`src/rtl/piso_pkg.sv`:
```
// Shared constants and helpers for the PISO serializer.
// State encoding, default word width and counter sizing.
package piso_pkg;

    localparam logic [1:0] ST_IDLE  = 2'd0;
    localparam logic [1:0] ST_SHIFT = 2'd1;
    localparam logic [1:0] ST_GAP   = 2'd2;

    typedef logic [1:0] state_t;

    localparam int WIDTH_DEF = 8;
    localparam int CNT_W     = $clog2(WIDTH_DEF);

    // The counter also times gaps of up to 15 cycles.
    function automatic int cnt_w(input int w);
        return ($clog2(w) > 4) ? $clog2(w) : 4;
    endfunction

endpackage

```
`src/rtl/piso_serializer_if.sv`:
```
// Load handshake and serial output bundle of the PISO serializer.
// master drives words in, slave is the serializer.
interface piso_serializer_if #(
    parameter int WIDTH = piso_pkg::WIDTH_DEF
);
    logic [WIDTH-1:0] data_in;
    logic             load_valid;
    logic             load_ready;
    logic             serial_out;
    logic             ser_en;
    logic             busy;
    logic             done;

    modport master (
        output data_in, load_valid,
        input  load_ready, serial_out, ser_en, busy, done
    );

    modport slave (
        input  data_in, load_valid,
        output load_ready, serial_out, ser_en, busy, done
    );
endinterface

```
`src/rtl/piso_bit_counter.sv`:
```
// Wrapping counter with clear; terminal count at i_last.
// Times both the bits of a word and the inter-word gap.
module piso_bit_counter #(
    parameter int CW = 4
) (
    input  logic          clk,
    input  logic          rst,
    input  logic          i_clr,
    input  logic          i_en,
    input  logic [CW-1:0] i_last,
    output logic [CW-1:0] o_cnt,
    output logic          o_tc
);
    logic [CW-1:0] r_cnt;

    assign o_cnt = r_cnt;
    assign o_tc  = (r_cnt == i_last);

    always_ff @(posedge clk) begin
        if (!rst)
            r_cnt <= '0;
        else if (i_clr)
            r_cnt <= '0;
        else if (i_en)
            r_cnt <= o_tc ? '0 : r_cnt + 1'b1;
    end
endmodule

```
`src/rtl/piso_serializer.sv`:
```
// Parallel-in/serial-out transmitter with a one-word holding buffer.
// Words stream back to back unless an idle gap is configured.
module piso_serializer
    import piso_pkg::*;
#(
    parameter int WIDTH      = WIDTH_DEF,
    parameter bit LSB_FIRST  = 1'b1,
    parameter int GAP_CYCLES = 0
) (
    input  logic clk,
    input  logic rst,
    piso_serializer_if.slave bus
);
    localparam int CW = cnt_w(WIDTH);
    localparam logic [CW-1:0] SH_LAST = CW'(WIDTH - 1);
    localparam logic [CW-1:0] DN_CNT  = CW'(WIDTH - 2);
    localparam logic [CW-1:0] GP_LAST =
        (GAP_CYCLES > 0) ? CW'(GAP_CYCLES - 1) : '0;
    localparam bit HAS_GAP = (GAP_CYCLES > 0);

    state_t           r_state;
    state_t           w_state_nx;
    logic [WIDTH-1:0] r_sr;
    logic [WIDTH-1:0] w_sr_nx;
    logic [WIDTH-1:0] r_hold;
    logic [WIDTH-1:0] w_word;
    logic             r_hold_full;
    logic             w_hold_full_nx;
    logic             r_serial;
    logic             r_ser_en;
    logic             r_busy;
    logic             r_done;
    logic             w_acc;
    logic             w_tc;
    logic             w_last;
    logic             w_gap_end;
    logic             w_pend;
    logic             w_start;
    logic             w_clr;
    logic [CW-1:0]    w_cnt;
    logic [CW-1:0]    w_cnt_last;

    // Shift register always moves toward bit 0, so MSB-first words
    // are bit-reversed on load.
    function automatic logic [WIDTH-1:0] orient(
        input logic [WIDTH-1:0] w
    );
        logic [WIDTH-1:0] o;
        for (int i = 0; i < WIDTH; i++)
            o[i] = LSB_FIRST ? w[i] : w[WIDTH-1-i];
        return o;
    endfunction

    assign bus.load_ready = rst & ~r_hold_full;
    assign bus.serial_out = r_serial;
    assign bus.ser_en     = r_ser_en;
    assign bus.busy       = r_busy;
    assign bus.done       = r_done;

    assign w_acc     = bus.load_valid & bus.load_ready;
    assign w_last    = (r_state == ST_SHIFT) & w_tc;
    assign w_gap_end = (r_state == ST_GAP) & w_tc;
    assign w_pend    = r_hold_full | w_acc;
    assign w_start   = ((r_state == ST_IDLE) & w_acc)
                     | (w_last & ~HAS_GAP & w_pend)
                     | (w_gap_end & w_pend);
    assign w_word     = r_hold_full ? r_hold : bus.data_in;
    assign w_cnt_last = (r_state == ST_GAP) ? GP_LAST : SH_LAST;
    assign w_clr      = w_start | (w_state_nx == ST_IDLE);

    always_comb begin
        w_state_nx     = r_state;
        w_sr_nx        = r_sr;
        w_hold_full_nx = r_hold_full;
        if (w_start) begin
            w_state_nx     = ST_SHIFT;
            w_sr_nx        = orient(w_word);
            w_hold_full_nx = 1'b0;
        end else begin
            if (w_acc)
                w_hold_full_nx = 1'b1;
            unique case (1'b1)
                (r_state == ST_SHIFT) & ~w_tc:
                    w_sr_nx = r_sr >> 1;
                w_last:
                    w_state_nx = HAS_GAP ? ST_GAP : ST_IDLE;
                w_gap_end:
                    w_state_nx = ST_IDLE;
                default: ;
            endcase
        end
    end

    piso_bit_counter #(.CW(CW)) u_cnt (
        .clk    (clk),
        .rst    (rst),
        .i_clr  (w_clr),
        .i_en   (1'b1),
        .i_last (w_cnt_last),
        .o_cnt  (w_cnt),
        .o_tc   (w_tc)
    );

    always_ff @(posedge clk) begin
        if (!rst) begin
            r_state     <= ST_IDLE;
            r_sr        <= '0;
            r_hold      <= '0;
            r_hold_full <= 1'b0;
            r_serial    <= 1'b0;
            r_ser_en    <= 1'b0;
            r_busy      <= 1'b0;
            r_done      <= 1'b0;
        end else begin
            r_state     <= w_state_nx;
            r_sr        <= w_sr_nx;
            r_hold_full <= w_hold_full_nx;
            if (w_acc & ~w_start)
                r_hold <= bus.data_in;
            r_ser_en <= (w_state_nx == ST_SHIFT);
            r_serial <= (w_state_nx == ST_SHIFT) & w_sr_nx[0];
            // Bit WIDTH-2 now means the last bit shows next cycle.
            r_done   <= (r_state == ST_SHIFT) & (w_cnt == DN_CNT);
            r_busy   <= (w_state_nx != ST_IDLE) | w_hold_full_nx;
        end
    end
endmodule
```
`src/flat_wrapper.sv`:
```
// flat-port wrapper written by rule: the top's interface ports become plain ports
module piso_serializer_flat import piso_pkg::*;
#(
    parameter int WIDTH      = WIDTH_DEF,
    parameter bit LSB_FIRST  = 1'b1,
    parameter int GAP_CYCLES = 0
)
  (clk, rst, bus_data_in, bus_load_valid, bus_load_ready, bus_serial_out, bus_ser_en, bus_busy, bus_done);
  piso_serializer_if #(.WIDTH(WIDTH)) bus_i ();
  input  logic clk;
  input  logic rst;
  input wire logic [$bits(bus_i.data_in)-1:0] bus_data_in;
  input wire logic [$bits(bus_i.load_valid)-1:0] bus_load_valid;
  output wire logic [$bits(bus_i.load_ready)-1:0] bus_load_ready;
  output wire logic [$bits(bus_i.serial_out)-1:0] bus_serial_out;
  output wire logic [$bits(bus_i.ser_en)-1:0] bus_ser_en;
  output wire logic [$bits(bus_i.busy)-1:0] bus_busy;
  output wire logic [$bits(bus_i.done)-1:0] bus_done;
  assign bus_i.data_in = bus_data_in;
  assign bus_i.load_valid = bus_load_valid;
  assign bus_load_ready = bus_i.load_ready;
  assign bus_serial_out = bus_i.serial_out;
  assign bus_ser_en = bus_i.ser_en;
  assign bus_busy = bus_i.busy;
  assign bus_done = bus_i.done;
  piso_serializer #(.WIDTH(WIDTH), .LSB_FIRST(LSB_FIRST), .GAP_CYCLES(GAP_CYCLES)) u_core (.clk(clk), .rst(rst), .bus(bus_i));
endmodule
```
`config.mk`:
```
export PLATFORM = asap7
export DESIGN_NAME = piso_serializer_flat
export DESIGN_NICKNAME = d
export VERILOG_FILES = /design/src/rtl/piso_pkg.sv /design/src/rtl/piso_serializer_if.sv /design/src/rtl/piso_bit_counter.sv /design/src/rtl/piso_serializer.sv /design/src/flat_wrapper.sv
export SDC_FILE = /design/constraint.sdc
export NUM_CORES = 1
export LEC_CHECK = 0
export BUFFER_PORTS_ARGS = -buffer_cell BUFx4_ASAP7_75t_R
export CAP_MARGIN = 0
export CELL_PAD_IN_SITES_DETAIL_PLACEMENT = 1
export CELL_PAD_IN_SITES_GLOBAL_PLACEMENT = 2
export CORE_ASPECT_RATIO = 0.75
export CORE_MARGIN = 1.5
export CORE_UTILIZATION = 41
export CORNER = WC
export CTS_CLUSTER_SIZE = 25
export DETAILED_ROUTE_END_ITERATION = 8
export GPL_TIMING_DRIVEN = 0
export MAX_ROUTING_LAYER = M5
export PLACE_DENSITY = 0.81
export SYNTH_ARGS = -nofsm -noshare
export SYNTH_HDL_FRONTEND = slang
export SYNTH_SLANG_ARGS = --single-unit
```
`constraint.sdc`:
```
# times in ps, capacitances in fF
create_clock -name clk -period 1160 [get_ports clk]
set_input_delay 232 -clock clk [delete_from_list [all_inputs] [get_ports clk]]
set_output_delay 232 -clock clk [all_outputs]
set_load 0.5 [all_outputs]
```
==> results of run 1 <==
placed cells by master (no fill, tap or decap), types with 4 or more instances in the layout:
cell,instances
AND2x2,18
AND3x1,4
AO21x1,9
AO222x2,5
AO22x1,6
BUFx2,10
BUFx4,15
BUFx6f,9
DFFHQNx1,26
INVx1,26
OA211x2,10
OA21x2,5
OR2x2,10
cells by family after synthesis:
logic type             after synthesis  share of synthesized area
AND/OR/NAND/NOR                     46                      0.221
AO/OA/AOI/OAI                       44                      0.252
buffers and inverters               44                      0.149
XOR/XNOR                             2                     0.0154
flip-flops                          26                      0.363
worst max-delay path: cells and delay by family:
kind	cells	cell delay, ps
buffers and inverters	3	127
and+or+nand+nor	1	37
power groups by stage:
stage               clock network, mW  logic, mW  registers (mW)
floorplan                           0    0.00704          0.0235
global placement                    0    0.00901          0.0236
detailed placement                  0    0.00912          0.0236
CTS                           0.00819    0.00913          0.0228
global route                  0.00862    0.00955          0.0228
finish                        0.00786    0.00908          0.0227
routing by layer:
layer / part of all wire / track usage / up-vias / wire (um)
M6: 0 / - / 0 / 0
M3: 0.41 / 0.0802 / 45 / 160
M2: 0.52 / 0.130 / 785 / 203
M1: - / - / 582 / -
M5: 0.028 / 0.0135 / 0 / 11
M4: 0.046 / 0.0154 / 8 / 18
M7: 0 / - / - / 0
through the flow:
step,utilization,cells,power [mW],worst slack [ps]
2_1_floorplan,-,162,0.0306,612
3_3_place_gp,0.486,221,0.0326,532
3_5_place_dp,0.486,221,0.0327,530
4_1_cts,0.490,224,0.0401,530
5_1_grt,0.490,224,0.0410,524
6_report,0.490,224,0.0397,529
registers in the layout (all words and copies together), names as in the netlist:
| name | flops |
|---|---|
| u_core.r_hold | 8 |
| u_core.r_sr | 7 |
| u_core.u_cnt.o_cnt | 4 |
| u_core.r_state | 2 |
| u_core.bus.busy | 1 |
| u_core.bus.done | 1 |
| u_core.bus.ser_en | 1 |
| u_core.bus.serial_out | 1 |
| u_core.r_hold_full | 1 |
cells in the mapped netlist, types with 2 or more instances:
library cell / count / area (um2)
AND2x2: 18 / 1.57
AND3x1: 4 / 0.350
AND4x2: 3 / 0.350
AO21x1: 9 / 0.787
AO222x2: 5 / 0.875
AO22x1: 6 / 0.787
AOI21x1: 3 / 0.350
BUFx2: 7 / 0.510
BUFx6f: 9 / 1.31
DFFHQNx1: 26 / 7.58
INVx1: 26 / 1.14
NOR3x1: 3 / 0.481
OA211x2: 10 / 1.17
OA21x2: 5 / 0.510
OAI21x1: 3 / 0.350
OR2x2: 10 / 0.875
OR3x1: 2 / 0.175
cell type report:
cell class,instances,area (um2),share of cell area
sequential,26,7.58,0.317
timing repair buffer,15,1.53,0.0640
buffer,17,1.91,0.0799
clock buffer,3,0.219,0.00915
inverter,27,1.20,0.0500
tap,44,1.28,0.0537
multi-input combinational,92,10.2,0.426
worst paths after layout:
kind | from | endpoint | slack [ps] | depth (start not counted)
setup / recovery | rst | bus_load_ready | 529 | 4
hold / removal | u_core.r_sr[6] | u_core.r_sr[6] | 96 | 2
setup reg to reg | u_core.r_hold_full | u_core.r_hold[5] | 697 | 6
hold reg to reg | u_core.r_sr[6] | u_core.r_sr[6] | 96 | 2
==> flow_summary.ini, run 1 <==
[synthesis]
ys_types = 30
synthFlopType = DFFHQNx1
ys_seq_elements = 26
yosys_warnings = 1
synthArstFlopShare = 0
netlist_area_um2 = 20.9
synth_cells = 162
yosysSeqAreaShare = 0.363
syn_avg_cell_area_um2 = 0.129
syn_nets = 173

[setup_path]
path_max_fanout = 9
slowest_stage = BUFx2
crit_chain = BUFx4 -> BUFx2 -> AND2x2 -> BUFx4
crit_arrival_ps = 399
start_kind = input pin
worstSetupPathType = input pin to output pin
cpPeakStageDelay_ps = 47
cpMostUsedCell = BUFx4
cp-end-kind = output pin
worstPathRequired_ps = 928

[timing]
worst_pin_slew_ps = 96.1
setup_viol = 0
fin_crit_ps = 631
timing.fmax_ghz = 1.59
skew_ps = 7.41
slew_violations = 0
slew_headroom = 0.700
rsz0062_at_grt = false
final.period_utilization = 0.544
holdWs_ps = 95.9
report.final.hold_viol_count = 0
setup_tns_ps = 0

[cts]
clock_latency_ps = 73
cts.clk_slew.worst_paths_ps = 63
tritoncts = built
cts_made_buffers = 3
cts.sinks = 26
clock_path_buffers = 2
root_buffer = BUFx2
postCtsSetupBuffers = 0
cts.repair.resized = 0
cts-hold-fix-buffers = 0
htree_num_levels = 1

[routing]
wirelength_um = 394
drc_errors = 0
drt_first_pass_iters = 3
dr.first_iter.drc_count = 35
vias_per_cell = 6.34
routedWlPerCell_um = 1.76
vias = 1420
ant_nets = 0

[die]
coreArea_um2 = 48.8
dieArea_um2 = 103
die_w_um = 11.2
num_rows = 22
start_util = 0.428
die_y_um = 9.18
io_pins = 16

[power]
p_leak_nw = 330
switching_share = 0.249
power.share.clock = 0.198
p_int_uw = 29.5
comb_power_share = 0.229
powerDensity_nw_per_um2 = 1660
pwr-share-seq = 0.573
power_switching_uw = 9.88
peakVddDrop_mv = 0.605

[cells_and_area]
nFillCells = 339
fin_area_um2 = 23.9
num_antenna_cells = 0
area_growth_pct = 14.5
layout-drive-gt1-share = 0.517
fin_nets = 193

[global_route]
grt_overflow_total = 0
grt_pass1_wl_um = 651
first_global_vias = 1400
grt_use_total = 0.0634
grt_max_degree = 14

[placed_design]
hpwl_um = 304
placed_cell_area_um2 = 23.7
portBuffers = 15
gp_congestion = 0.548

[min_path]
min_path_type = flop to flop

[status]
status = finished, final reports clean

[run]
timing.max_cap.violations = 0
No activity file was read; power rests on OpenSTA's default activity.
==> inputs of run 2 (changes only) <==
--- a/config.mk
+++ b/config.mk
@@ -11,13 +11,13 @@
 export CELL_PAD_IN_SITES_GLOBAL_PLACEMENT = 2
 export CORE_ASPECT_RATIO = 0.75
 export CORE_MARGIN = 1.5
-export CORE_UTILIZATION = 41
+export CORE_UTILIZATION = 38
 export CORNER = WC
 export CTS_CLUSTER_SIZE = 25
 export DETAILED_ROUTE_END_ITERATION = 8
 export GPL_TIMING_DRIVEN = 0
 export MAX_ROUTING_LAYER = M5
-export PLACE_DENSITY = 0.81
+export PLACE_DENSITY = 0.75
 export SYNTH_ARGS = -nofsm -noshare
 export SYNTH_HDL_FRONTEND = slang
 export SYNTH_SLANG_ARGS = --single-unit
==> constraint.sdc (replaced) <==
# times in ps, capacitances in fF
create_clock -name clk -period 620 [get_ports clk]
set_input_delay 124 -clock clk [delete_from_list [all_inputs] [get_ports clk]]
set_output_delay 124 -clock clk [all_outputs]
set_load 0.5 [all_outputs]
==> run 2 against run 1 <==
  * Cell count increased by 1.3%
  * Critical path depth fell by 1
  * Non-clock buffer count unchanged
  * First-iteration DRC count fell by 43%
  * Cell area is 0.55% higher
  * Wire length increased by 1.3%
==> flow_summary.ini, run 2 (same netlist as run 1, synthesis figures left out) <==
[timing]
setup_viol = 0
report.final.hold_viol_count = 0
worst_pin_slew_ps = 99.4
fin_ws_ps = 152
fin_crit_ps = 468
rsz0062_at_grt = false
slew_headroom = 0.690
timing.fmax_ghz = 2.14
skew_ps = 7.56
slew_violations = 0
setup_tns_ps = 0
final.period_utilization = 0.754

[status]
status = finished, final reports clean

[cells_and_area]
fin_nets = 193
multi_input_area_um2 = 10.2
fin_area_um2 = 24.0
fin_util = 0.454
final_cell_mix = 26 x INVx1, 26 x DFFHQNx1, 18 x AND2x2
largest_reg_flops = 8
layout-drive-gt1-share = 0.519
area_growth_pct = 15.2
top_register = u_core.r_hold
num_antenna_cells = 0
regArea_um2 = 7.58
nFillCells = 332

[placed_design]
post-place-ws_ps = 109
placed_cell_area_um2 = 23.8
portBuffers = 15
hpwl_um = 307
gp_congestion = 0.558

[routing]
dr.first_iter.drc_count = 20
wl_m3_um = 174
routedWlPerCell_um = 1.76
ant_nets = 0
drt_first_pass_iters = 3
vias_per_cell = 6.10
wl_m4_um = 24
top_layer = M5
vias = 1385
wirelength_um = 399
drc_errors = 0
m2_length_um = 192

[setup_path]
start_kind = flop
cp-end-kind = output pin
path_max_fanout = 10
worstSetupPathType = flop to output pin
startpoint = u_core.r_hold_full
reg2reg_slack_ps = 157
reg2reg_depth = 6
crit_arrival_ps = 344
worst_r2r_endpoint = u_core.r_hold[7]
crit_end = bus_load_ready
worstPathRequired_ps = 496
r2r-start = u_core.r_hold_full

[min_path]
min_path_type = flop to flop

[cts]
clock_latency_ps = 77
cts.clk_slew.worst_paths_ps = 72
cts_made_buffers = 3
tritoncts = built
root_buffer = BUFx2
clock_path_buffers = 2
cts-hold-fix-buffers = 0
cts.sinks = 26
cts.repair.resized = 0
htree_num_levels = 1
postCtsSetupBuffers = 0

[global_route]
grt_use_total = 0.0600
first_global_vias = 1334
grt_max_degree = 16
grt_overflow_total = 0
grt_pass1_wl_um = 646

[power]
powerDensity_nw_per_um2 = 3170
p_leak_nw = 331
peakVddDrop_mv = 1.00
p_total_uw = 76.1

[die]
coreArea_um2 = 53.0
die_y_um = 9.42
start_util = 0.394
num_rows = 23
die_w_um = 11.6
io_pins = 16
dieArea_um2 = 109

[run]
timing.max_cap.violations = 0
==> run 2: layout make-up <==
type                            count  share of cell area
Clock buffer                        3             0.00910
Clock inverter                      1             0.00303
Inverter                           27              0.0497
Tap cell                           46              0.0558
Multi-Input combinational cell     92               0.424
Timing Repair Buffer               15              0.0637
Sequential cell                    26               0.315
Buffer                             17              0.0794
==> run 2: metal layers <==
| layer | vias to the layer above | global-route usage |
|---|---|---|
| M1 | 583 | - |
| M2 | 751 | 0.116 |
| M3 | 42 | 0.0801 |
| M4 | 9 | 0.0178 |
| M5 | 0 | 0.0108 |
| M6 | 0 | - |
| M7 | - | - |
==> run 2: worst max-delay path: stages, from the launching register on <==
cell,delay (ps)
DFFHQNx1,121
BUFx2,65
AND2x2,41
BUFx4,38
==> run 2: worst min-delay path by stage <==
| stage | depth (start not counted) | end | startpoint |
|---|---|---|---|
| floorplan | 2 | u_core.r_sr[6] | u_core.r_sr[6] |
| global placement | 2 | u_core.r_sr[6] | u_core.r_sr[6] |
| detailed placement | 2 | u_core.r_sr[6] | u_core.r_sr[6] |
| CTS | 2 | u_core.r_sr[6] | u_core.r_sr[6] |
| global route | 3 | u_core.r_hold_full | bus_load_valid |
| finish | 2 | u_core.r_sr[6] | u_core.r_sr[6] |
==> run 2: where the power goes <==
group          switching, mW  leakage, nW  internal, mW  total, mW
clock network         0.0123         3.89       0.00455     0.0168
logic                0.00684          258       0.00964     0.0167
registers           0.000859         68.8        0.0416     0.0425
total                 0.0200          331        0.0558     0.0761
==> run 2: through the flow <==
step	hold slack, ps	instances
after floorplan	91.8	162
after global placement	93.9	223
after detailed placement	95.0	223
after CTS	93.7	227
after global routing	95.2	227
final	93.3	227
